$ cat src/rtl/rv_pkg.sv
// Shared definitions for the RV load/store unit: opcodes, access-size codes,
// FSM state type and small decode helpers.
package rv_pkg;

    localparam logic [6:0] OP_LOAD  = 7'b0000011;
    localparam logic [6:0] OP_STORE = 7'b0100011;

    localparam logic [2:0] F3_B  = 3'b000;
    localparam logic [2:0] F3_H  = 3'b001;
    localparam logic [2:0] F3_W  = 3'b010;
    localparam logic [2:0] F3_BU = 3'b100;
    localparam logic [2:0] F3_HU = 3'b101;

    typedef enum logic [1:0] {
        ST_IDLE = 2'd0,
        ST_REQ  = 2'd1,
        ST_WAIT = 2'd2
    } lsu_state_t;

    function automatic logic f3_is_legal(input logic [2:0] f3);
        return (f3 == F3_B) || (f3 == F3_H) || (f3 == F3_W) ||
               (f3 == F3_BU) || (f3 == F3_HU);
    endfunction

    function automatic logic is_misaligned(input logic [2:0] f3, input logic [1:0] off);
        logic w_mis;
        w_mis = 1'b0;
        case (f3)
            F3_H, F3_HU: w_mis = off[0];
            F3_W:        w_mis = (off != 2'b00);
            default:     w_mis = 1'b0;
        endcase
        return w_mis;
    endfunction

endpackage

$ cat src/rtl/rv_lsu_align.sv
// Combinational lane logic: byte enables, store-data replication and
// load-lane extraction with sign/zero extension.
module rv_lsu_align
    import rv_pkg::*;
(
    input  logic [2:0]  i_funct3,
    input  logic [1:0]  i_addr_lo,
    input  logic [31:0] i_wdata,
    input  logic [31:0] i_rdata,
    output logic [3:0]  o_be,
    output logic [31:0] o_wdata_rep,
    output logic [31:0] o_load_data
);

    logic [31:0] w_lane;

    always_comb begin
        w_lane      = i_rdata >> {i_addr_lo, 3'b000};
        o_be        = 4'b1111;
        o_wdata_rep = i_wdata;
        o_load_data = w_lane;

        // funct3[1:0] carries the size; bit 2 only selects zero-extension
        case (i_funct3[1:0])
            2'b00: begin
                o_be        = 4'b0001 << i_addr_lo;
                o_wdata_rep = {4{i_wdata[7:0]}};
            end
            2'b01: begin
                o_be        = 4'b0011 << i_addr_lo;
                o_wdata_rep = {2{i_wdata[15:0]}};
            end
            default: begin
                o_be        = 4'b1111;
                o_wdata_rep = i_wdata;
            end
        endcase

        case (i_funct3)
            F3_B:    o_load_data = {{24{w_lane[7]}}, w_lane[7:0]};
            F3_H:    o_load_data = {{16{w_lane[15]}}, w_lane[15:0]};
            F3_BU:   o_load_data = {24'h0, w_lane[7:0]};
            F3_HU:   o_load_data = {16'h0, w_lane[15:0]};
            default: o_load_data = w_lane;
        endcase
    end

endmodule

$ cat src/rtl/rv_lsu.sv
// Single-outstanding load/store unit: IDLE -> REQ -> (WAIT) with a bus-wait
// timeout, one-cycle writeback and exception pulses.
module rv_lsu
    import rv_pkg::*;
#(
    parameter int TIMEOUT = 255
) (
    input  logic        clk,
    input  logic        rst_n,
    input  logic        req_valid,
    output logic        req_ready,
    input  logic [6:0]  opcode,
    input  logic [2:0]  funct3,
    input  logic [31:0] addr_in,
    input  logic [31:0] wdata,
    input  logic [4:0]  rd_idx,
    output logic        mem_req,
    output logic        mem_we,
    output logic [31:0] mem_addr,
    output logic [3:0]  mem_be,
    output logic [31:0] mem_wdata,
    input  logic        mem_gnt,
    input  logic        mem_rvalid,
    input  logic [31:0] mem_rdata,
    output logic        wb_valid,
    output logic [4:0]  wb_rd,
    output logic [31:0] wb_data,
    output logic        misalign,
    output logic        bus_err,
    output lsu_state_t  dbg_state
);

    // Handshake: an operation is taken on a rising edge where req_valid and
    // req_ready are both high; req_ready is high exactly while IDLE.
    localparam logic [7:0] TO_LAST = 8'(TIMEOUT - 1);

    lsu_state_t  r_state, w_next;
    logic [7:0]  r_cnt, w_cnt_next;
    logic        r_is_store;
    logic [2:0]  r_funct3;
    logic [31:0] r_addr, r_wdata;
    logic [4:0]  r_rd;
    logic        r_wb_valid, r_misalign, r_bus_err;
    logic [4:0]  r_wb_rd;
    logic [31:0] r_wb_data;
    logic        w_accept, w_bad, w_timeout, w_load_done, w_in_req;
    logic [3:0]  w_be;
    logic [31:0] w_wdata_rep, w_load_data;

    assign w_accept = req_valid && (r_state == ST_IDLE);
    assign w_bad    = !((opcode == OP_LOAD) || (opcode == OP_STORE)) ||
                      !f3_is_legal(funct3) || is_misaligned(funct3, addr_in[1:0]);

    always_comb begin
        w_next      = r_state;
        w_cnt_next  = r_cnt;
        w_timeout   = 1'b0;
        w_load_done = 1'b0;
        case (r_state)
            ST_IDLE: begin
                if (w_accept && !w_bad) begin
                    w_next     = ST_REQ;
                    w_cnt_next = 8'd0;
                end
            end
            ST_REQ: begin
                if (mem_gnt) begin
                    w_next     = r_is_store ? ST_IDLE : ST_WAIT;
                    w_cnt_next = 8'd0;
                end else if (r_cnt == TO_LAST) begin
                    w_next    = ST_IDLE;
                    w_timeout = 1'b1;
                end else begin
                    w_cnt_next = r_cnt + 8'd1;
                end
            end
            ST_WAIT: begin
                if (mem_rvalid) begin
                    w_next      = ST_IDLE;
                    w_load_done = 1'b1;
                end else if (r_cnt == TO_LAST) begin
                    w_next    = ST_IDLE;
                    w_timeout = 1'b1;
                end else begin
                    w_cnt_next = r_cnt + 8'd1;
                end
            end
            default: w_next = ST_IDLE;
        endcase
    end

    always_ff @(posedge clk or negedge rst_n) begin
        if (!rst_n) begin
            r_state <= ST_IDLE;
            r_cnt   <= 8'd0;
        end else begin
            r_state <= w_next;
            r_cnt   <= w_cnt_next;
        end
    end

    always_ff @(posedge clk or negedge rst_n) begin
        if (!rst_n) begin
            r_is_store <= 1'b0;
            r_funct3   <= 3'd0;
            r_addr     <= 32'd0;
            r_wdata    <= 32'd0;
            r_rd       <= 5'd0;
        end else if (w_accept) begin
            r_is_store <= (opcode == OP_STORE);
            r_funct3   <= funct3;
            r_addr     <= addr_in;
            r_wdata    <= wdata;
            r_rd       <= rd_idx;
        end
    end

    always_ff @(posedge clk or negedge rst_n) begin
        if (!rst_n) begin
            r_wb_valid <= 1'b0;
            r_wb_rd    <= 5'd0;
            r_wb_data  <= 32'd0;
            r_misalign <= 1'b0;
            r_bus_err  <= 1'b0;
        end else begin
            r_wb_valid <= w_load_done && (r_rd != 5'd0);
            r_misalign <= w_accept && w_bad;
            r_bus_err  <= w_timeout;
            if (w_load_done) begin
                r_wb_rd   <= r_rd;
                r_wb_data <= w_load_data;
            end
        end
    end

    rv_lsu_align u_align (
        .i_funct3    (r_funct3),
        .i_addr_lo   (r_addr[1:0]),
        .i_wdata     (r_wdata),
        .i_rdata     (mem_rdata),
        .o_be        (w_be),
        .o_wdata_rep (w_wdata_rep),
        .o_load_data (w_load_data)
    );

    // Bus outputs are gated by REQ so they read as zero whenever idle or in reset
    assign w_in_req  = (r_state == ST_REQ);
    assign req_ready = (r_state == ST_IDLE);
    assign mem_req   = w_in_req;
    assign mem_we    = w_in_req && r_is_store;
    assign mem_addr  = w_in_req ? {r_addr[31:2], 2'b00} : 32'd0;
    assign mem_be    = w_in_req ? w_be : 4'd0;
    assign mem_wdata = (w_in_req && r_is_store) ? w_wdata_rep : 32'd0;
    assign wb_valid  = r_wb_valid;
    assign wb_rd     = r_wb_rd;
    assign wb_data   = r_wb_data;
    assign misalign  = r_misalign;
    assign bus_err   = r_bus_err;
    assign dbg_state = r_state;

endmodule

$ cat config.mk
export PLATFORM = asap7
export DESIGN_NAME = rv_lsu
export DESIGN_NICKNAME = d
export VERILOG_FILES = /design/src/rtl/rv_pkg.sv /design/src/rtl/rv_lsu_align.sv /design/src/rtl/rv_lsu.sv
export SDC_FILE = /design/constraint.sdc
export NUM_CORES = 1
export LEC_CHECK = 0
export BUFFER_PORTS_ARGS = -buffer_cell BUFx2_ASAP7_75t_R
export CORE_UTILIZATION = 48
export CORNER = BC
export CTS_CLUSTER_DIAMETER = 30
export DETAILED_ROUTE_END_ITERATION = 6
export PLACE_DENSITY = 0.83
export SLEW_MARGIN = 20
export SYNTH_ARGS = -nofsm -noshare
export SYNTH_HDL_FRONTEND = slang
export SYNTH_SLANG_ARGS = --single-unit
$ cat constraint.sdc
# times in ps, capacitances in fF
create_clock -name clk -period 190 [get_ports clk]
set_input_delay 57 -clock clk [delete_from_list [all_inputs] [get_ports clk]]
set_output_delay 57 -clock clk [all_outputs]
set_load 0.5 [all_outputs]
==> results of run 1 <==
how the worst min path moves through the flow:
| stage | slack (ps) | end | start | cells past startpoint |
|---|---|---|---|---|
| after floorplan | 37 | wb_data[7]$_DFFE_PN0P_ | wb_data[7]$_DFFE_PN0P_ | 1 |
| after global placement | 38 | wb_data[7]$_DFFE_PN0P_ | wb_data[7]$_DFFE_PN0P_ | 1 |
| after detailed placement | 39 | wb_data[29]$_DFFE_PN0P_ | wb_data[29]$_DFFE_PN0P_ | 1 |
| after CTS | 3 | wb_data[26]$_DFFE_PN0P_ | rst_n | 2 |
| after global routing | 0.7 | wb_data[26]$_DFFE_PN0P_ | rst_n | 2 |
| final | 3 | wb_data[26]$_DFFE_PN0P_ | rst_n | 2 |
state kept, by name, indices dropped and copies added (netlist names), 2 cells and up:
register,count
wb_data,32
r_addr,32
r_cnt,8
r_wdata,32
r_rd,5
dbg_state,2
wb_rd,5
r_funct3,3
repair_timing:
action                                  4_1_cts  5_1_grt
gates resized for setup                      88       58
pin swaps                                     4        9
hold buffers                                  1        0
cloned                                        5        7
endpoints found under the hold margin         7        0
endpoints found under the setup margin       94      185
setup buffers                                13       30
area by class of cell:
class,count,area [um^2],share of cell area
inverter,73,3.32,0.0236
timing repair buffer,343,30.4,0.215
multi-input combinational,464,47.0,0.333
tie,125,5.47,0.0388
clock buffer,21,4.18,0.0297
tap,104,3.03,0.0215
clock inverter,11,0.991,0.00703
sequential,123,46.6,0.331
cell usage in the layout, fill, tap and decap left out, types with 12 or more instances in the layout:
master	netlist	final
AO21x1	113	113
NOR2x1	103	74
BUFx10	0	17
NAND2x1	59	56
AOI22x1	25	25
BUFx6f	2	32
BUFx2	46	167
OA211x2	38	38
AND3x1	15	12
BUFx3	0	135
TIEHIx1	1	123
DFFASRHQNx1	123	123
NOR2x2	0	29
INVx1	71	67
AND2x2	51	49
through the flow:
stage               utilization  setup TNS [ps]  cells
CTS                       0.677           -4731   1229
finish                    0.704           -5051   1264
global placement          0.633            -542   1179
detailed placement        0.633            -632   1179
global route              0.704           -5655   1264
floorplan                     -            -209    832
per-layer routing:
layer  GRT usage  vias to the layer above  part of all wire
M7             0                        -                 0
M5        0.0343                        0             0.040
M6             0                        0                 0
M3         0.219                      730              0.48
M4        0.0571                      127              0.16
M2         0.249                     4396              0.32
M1             -                     3107                 -
logic make-up after synthesis:
| family | Yosys count | synth area share |
|---|---|---|
| flops | 123 | 0.474 |
| simple gates | 254 | 0.228 |
| other cells | 2 | 0.000889 |
| buf+inv | 122 | 0.0724 |
| compound gates | 208 | 0.225 |
cells in the mapped netlist (all sizes together):
library cell,count
TIEHI,1
OAI22,1
BUF,49
AND5,2
INV,73
NOR2,103
AO32,1
NAND2,60
DFFASRHQN,123
AOI21,1
AOI22,25
OA211,38
OR5,1
AND3,15
AO221,7
OA21,9
OR4,3
AND2,51
AO21,113
OR2,10
OR3,7
AO22,7
AND4,2
AO211,2
OAI21,4
TIELO,1
power breakdown:
part	internal, W	switching, W
sequential	0.000890	0.0000854
combinational	0.000345	0.000307
clock	0.000650	0.000450
total	0.00189	0.000843
==> results.cfg, run 1 <==
[worst_setup_path]
critical_path.startpoint = r_funct3[1]$_DFFE_PN0P_
max_stage_delay_ps = 53
slowest_stage = DFFASRHQNx1
crit_end = mem_wdata[20]
critical-path-top-delay-family = flip-flops
crit_path_start_kind = flip-flop
path_depth = 5
r2r_slack_ps = -21
reg2reg_depth = 7
path_class = flip-flop to output port
worstSetupEndpointType = output port
path_max_fanout = 17
cp.arrival_ps = 206
crit_chain = INVx2 -> BUFx6f -> NAND2x1 -> OA211x2 -> BUFx3
rr_startpoint = r_addr[1]$_DFFE_PN0P_
critPathBufInv = 3
r2r_end = wb_data[24]$_DFFE_PN0P_
critical_path_required_ps = 133

[timing]
skew_ps = 4.40
period_needed_ps = 263
max_slew.worst_pin.slew_ps = 78.5
fin_ws_ps = -72.9
fin_crit_sh = 1.38
drv_slew = 0
rsz0062_at_grt = true
setup_viol = 95
hold_violations = 0
fmax_mhz = 3800
holdWs_ps = 3.16
relSlewSlack = 0.755

[layout]
post-route-cell-area_um2 = 141
antennaDiodeCount = 0
fin_nets = 1263
fillCellCount = 1030
area.growth.synth_to_final_pct = 43.3
drive_above_1_share = 0.457

[status]
violations = setup timing
status = complete, but fails checks

[global_routing]
grt_overflow = 0
grt_pass1_vias = 7526
grt_pass1_wl_um = 3830
grt_usage = 0.113
grt_start_max_net_pins = 36

[die]
initial_utilization = 0.492
fp.dieH_um = 16.3
die_w_um = 16.3
rows = 52
ioPinCount = 229
dieArea_um2 = 266
fp.coreArea_um2 = 200

[clock_tree]
cts_buffers = 17
cts_tree = built
root_buffer = BUFx4
clock_sinks = 123
insertion_delay_ps = 63
clkTransAtPathRegs_ps = 11
cts.path.max_buffers = 2
htreeDepth = 4

[detailed_routing]
drc_errors = 0
dr_wl_m4_um = 416
vias = 8360
drt-vias-per-instance = 6.61
drt-initial-drc-count = 245
m2Wirelength_um = 840
first_pass_iters = 4
dr_wl_m3_um = 1250
detail_route.wl_per_cell_um = 2.06
wl_um = 2610
ant_nets = 0

[logic_synthesis]
ys_types = 30
yosys_warnings = 1
postSynthCellCount = 709
synth.cell_area_um2 = 98.4
synth.avg_cell_area_um2 = 0.139
ys_top_cells_by_area = DFFASRHQNx1 47%, AO21x1 10%, NOR2x1 9.2%
synth.top_cell.area_share = 0.474
ys_ff_latch = 123
synth_seq_area_share = 0.474
synth_area_leader_cell = DFFASRHQNx1

[place]
dp_slack_ps = -21.8
dp_hpwl_um = 1900
gp_congestion = 0.606
dpl-instance-area_um2 = 127
port_buffers = 226

[pwr]
leakage_nw = 84.4
p_per_area_mw_per_mm2 = 19300
peakVddDrop_v = 0.00765
power.total_w = 0.00273

[job]
max_cap_viol_count = 0

[hold_path]
hold_class = primary input to asynchronous set/reset pin
Power figures use the tool's default switching activity.
==> run 2, diff against run 1 <==
MAX_ROUTING_LAYER = M5   (was not set)
==> results.cfg, run 2 (synthesis results as in run 1) <==
[timing]
max_slew.worst_pin.slew_ps = 72.8
fin_ws_ps = -74.2
hold_violations = 0
rsz0062_at_grt = true
period_needed_ps = 264
drv_slew = 0
setup_viol = 142
skew_ps = 3.05
fin_crit_sh = 1.39
relSlewSlack = 0.773
fmax_mhz = 3780

[detailed_routing]
wl_um = 2750
ant_nets = 0
drc_errors = 0
detail_route.wl_per_cell_um = 2.15
drt-vias-per-instance = 6.68
drt-initial-drc-count = 224
first_pass_iters = 4
vias = 8539

[layout]
fin_nets = 1278
area.growth.synth_to_final_pct = 49.1
post-route-cell-area_um2 = 147
final_cells = 1279
final_common_cell = BUFx2
final_cell_mix = 165 x BUFx2, 143 x BUFx3, 123 x DFFASRHQNx1, 123 x TIEHIx1, 113 x AO21x1
antennaDiodeCount = 0
drive_above_1_share = 0.484

[die]
rows = 52
initial_utilization = 0.492
fp.dieH_um = 16.3
dieArea_um2 = 266
ioPinCount = 229
fp.coreArea_um2 = 200
die_w_um = 16.3

[worst_setup_path]
max_stage_delay_ps = 55
path_class = flip-flop to output port
cp.arrival_ps = 207
crit_path_start_kind = flip-flop
rr_startpoint = r_addr[1]$_DFFE_PN0P_
critical_path_required_ps = 133
crit_chain = INVx2 -> BUFx6f -> NAND2x1 -> OA211x2 -> BUFx3
slowest_stage = DFFASRHQNx1
r2r_slack_ps = -31
reg2reg_depth = 8
worstSetupEndpointType = output port
r2r_end = wb_data[29]$_DFFE_PN0P_
path_max_fanout = 17

[global_routing]
grt_usage = 0.149
grt_start_max_net_pins = 51
grt_pass1_wl_um = 3860
grt_overflow = 0
grt_pass1_vias = 7647

[clock_tree]
insertion_delay_ps = 62
cts_buffers = 17
clock_sinks = 123
clkTransAtPathRegs_ps = 13
root_buffer = BUFx4
cts.path.max_buffers = 2
cts_tree = built
htreeDepth = 4

[hold_path]
min_to = r_addr[17]$_DFFE_PN0P_
hold_class = primary input to flip-flop
min_from = addr_in[17]
hold_depth = 2

[place]
dp_hpwl_um = 1880
port_buffers = 226
placed_cells_incl_taps = 1182
dpl-instance-area_um2 = 127
gp_congestion = 0.653

[pwr]
p_per_area_mw_per_mm2 = 18700
peakVddDrop_v = 0.00813
leakage_nw = 91.6
power.total_w = 0.00275

[job]
max_cap_viol_count = 0

[status]
status = complete, but fails checks
violations = setup timing
run 2: cell types whose count changed in the layout (fill, tap and decap cells not counted), sizes merged:
cell / before / now
BUF: 364 / 380
INV: 84 / 85
AND3: 17 / 15
run 2: worst max-delay path by stage:
stage / startpoint / endpoint / depth (start not counted)
after floorplan: r_addr[1]$_DFFE_PN0P_ / wb_data[20]$_DFFE_PN0P_ / 8
after global placement: mem_rdata[15] / wb_data[19]$_DFFE_PN0P_ / 7
after detailed placement: mem_rdata[15] / wb_data[26]$_DFFE_PN0P_ / 7
after CTS: r_funct3[1]$_DFFE_PN0P_ / mem_wdata[17] / 5
after global routing: r_funct3[1]$_DFFE_PN0P_ / mem_wdata[18] / 5
final: r_funct3[1]$_DFFE_PN0P_ / mem_wdata[18] / 5
run 2: critical path, delay by kind of cell (launching register included):
family                 cells  cell delay [ps]
DFF                        1               55
and+or+nand+nor            1                8
buffers and inverters      3               51
AOI/OAI and AO/OA          1               28
run 2: layer usage:
metal,vias to the layer above,global-route usage,wire [um]
M7,-,-,0
M6,0,-,0
M5,0,0.0337,115
M4,123,0.0504,433
M3,754,0.221,1330
M2,4529,0.258,863
M1,3133,-,-
run 2: per-stage QoR:
step / util / hold slack [ps] / setup TNS, ps / setup WS, ps
2_1_floorplan: - / 36.9 / -209 / -12.1
4_1_cts: 0.690 / 3.51 / -4987 / -71.2
5_1_grt: 0.733 / 2.62 / -6229 / -81.5
3_3_place_gp: 0.636 / 38.0 / -413 / -19.8
6_report: 0.733 / 6.10 / -5386 / -74.2
3_5_place_dp: 0.636 / 38.6 / -456 / -20.7
run 2: area by class of cell:
type | instances | area (um^2)
Fill cell | 937 | 53.5
Multi-Input combinational cell | 462 | 48.9
Sequential cell | 123 | 46.6
Timing Repair Buffer | 360 | 34.3
Tie cell | 125 | 5.47
Clock buffer | 20 | 3.95
Inverter | 73 | 3.31
Tap cell | 104 | 3.03
Clock inverter | 12 | 1.05
run 2: repair_timing:
item,4_1_cts,5_1_grt
gates resized for setup,114,80
hold buffers,1,0
setup endpoints to repair,97,177
hold endpoints to repair,11,0
pin swaps,7,38
gates cloned,7,9
setup buffers,15,37
run 2: power by group:
| group | total, W | switching (W) | leakage [nW] | internal, W |
|---|---|---|---|---|
| registers | 0.000983 | 0.0000926 | 14.2 | 0.000890 |
| clock network | 0.00107 | 0.000454 | 4.52 | 0.000616 |
| logic | 0.000695 | 0.000320 | 72.8 | 0.000375 |
| total | 0.00275 | 0.000866 | 91.6 | 0.00188 |
==> run 3, diff against run 2 <==
SKIP_LAST_GASP = 1   (was not set)
==> results.cfg, run 3 (synthesis results as in run 1) <==
[clock_tree]
insertion_delay_ps = 61
cts_buffers = 17
cts_tree = built
htreeDepth = 4
clkTransAtPathRegs_ps = 14
root_buffer = BUFx4
cts.path.max_buffers = 2
clock_sinks = 123

[pwr]
peakVddDrop_v = 0.0101
p_per_area_mw_per_mm2 = 18800
leakage_nw = 89.8

[layout]
drive_above_1_share = 0.483
final_common_cell = BUFx2
fin_nets = 1276
antennaDiodeCount = 0
area.growth.synth_to_final_pct = 48.0
final_cells = 1277
final_cell_mix = 179 x BUFx2, 128 x BUFx3, 123 x DFFASRHQNx1, 123 x TIEHIx1, 113 x AO21x1
fillCellCount = 933

[global_routing]
grt_overflow = 0
grt_usage = 0.149
grt_start_max_net_pins = 51
grt_pass1_vias = 7629
grt_pass1_wl_um = 3850

[timing]
fin_crit_sh = 1.41
fin_ws_ps = -77.0
drv_slew = 0
skew_ps = 3.10
fmax_mhz = 3750
rsz0062_at_grt = true
setup_viol = 143
max_slew.worst_pin.slew_ps = 73.4
hold_violations = 0
relSlewSlack = 0.771
finalSetupTns_ps = -5417
period_needed_ps = 267

[detailed_routing]
first_pass_iters = 4
m2Wirelength_um = 861
drt-vias-per-instance = 6.61
dr_wl_m3_um = 1320
vias = 8443
wl_um = 2720
detail_route.wl_per_cell_um = 2.13
top_layer = M5
drt-initial-drc-count = 270
dr_wl_m4_um = 422
drc_errors = 0
ant_nets = 0

[worst_setup_path]
worstSetupEndpointType = output port
path_class = flip-flop to output port
critical_path_required_ps = 133
cp.arrival_ps = 210
path_max_fanout = 6
crit_path_start_kind = flip-flop

[place]
gp_congestion = 0.653
dp_hpwl_um = 1880
placed_cells_incl_taps = 1182
port_buffers = 226

[die]
fp.coreArea_um2 = 200
initial_utilization = 0.492
ioPinCount = 229
rows = 52
dieArea_um2 = 266
die_w_um = 16.3
fp.dieH_um = 16.3

[hold_path]
hold_class = primary input to flip-flop

[status]
status = complete, but fails checks
violations = setup timing

[job]
max_cap_viol_count = 0
run 3: cell count changes in the layout (fill, tap and decap cells not counted), moves of 2 or more:
cell,previous run,this run
BUFx3,143,128
BUFx4f,1,3
BUFx6f,33,30
BUFx2,165,179
AND2x4,12,3
AND2x2,39,48
run 3: critical path, stage by stage (launching register included):
cell and delay (ps):
DFFASRHQNx1 54, INVx2 22, BUFx3 22, NAND2x1 7
OA211x2 27, BUFx2 15
run 3: area by class of cell:
type / count / area [um^2] / area share
clock buffer: 20 / 3.95 / 0.0271
tap: 104 / 3.03 / 0.0208
sequential: 123 / 46.6 / 0.320
timing repair buffer: 358 / 33.8 / 0.232
clock inverter: 12 / 1.05 / 0.00721
multi-input combinational: 462 / 48.4 / 0.332
inverter: 73 / 3.30 / 0.0226
tie: 125 / 5.47 / 0.0375
run 3: metal layers:
| metal | vias to the layer above | global-route usage |
|---|---|---|
| M4 | 118 | 0.0505 |
| M2 | 4479 | 0.257 |
| M3 | 717 | 0.221 |
| M5 | 0 | 0.0335 |
| M1 | 3129 | - |
| M7 | - | - |
| M6 | 0 | - |
run 3: stage by stage:
step,hold WS [ps],total power [W],cell area [um^2],utilization,worst slack [ps]
CTS,3.51,0.00265,138,0.688,-71.9
detailed placement,38.6,0.00156,127,0.636,-20.7
global placement,38.0,0.00155,127,0.636,-19.8
floorplan,36.9,0.00134,104,-,-12.1
finish,4.87,0.00274,146,0.727,-77.0
global route,2.07,0.00282,146,0.727,-81.9
run 3: path summary, 6_finish.rpt:
kind,from,end,slack (ps),depth (start not counted)
setup / recovery,r_funct3[1]$_DFFE_PN0P_,mem_wdata[18],-77,5
hold / removal,addr_in[17],r_addr[17]$_DFFE_PN0P_,5,2
setup reg to reg,r_addr[1]$_DFFE_PN0P_,wb_data[29]$_DFFE_PN0P_,-31,8
hold reg to reg,wb_data[2]$_DFFE_PN0P_,wb_data[2]$_DFFE_PN0P_,48,2
max in group asynchronous,rst_n,r_wdata[16]$_DFFE_PN0P_,115,3
min in group asynchronous,rst_n,wb_data[26]$_DFFE_PN0P_,11,2
run 3: repair_timing:
action	CTS	global route
gates resized for setup	102	69
cloned	7	11
hold buffers	1	0
setup endpoints to repair	97	177
pin swaps	7	38
setup buffers	15	34
endpoints found under the hold margin	11	0
run 3: power by group:
group | internal (W) | switching, W
registers | 0.000890 | 0.0000922
clock network | 0.000616 | 0.000453
logic | 0.000372 | 0.000319
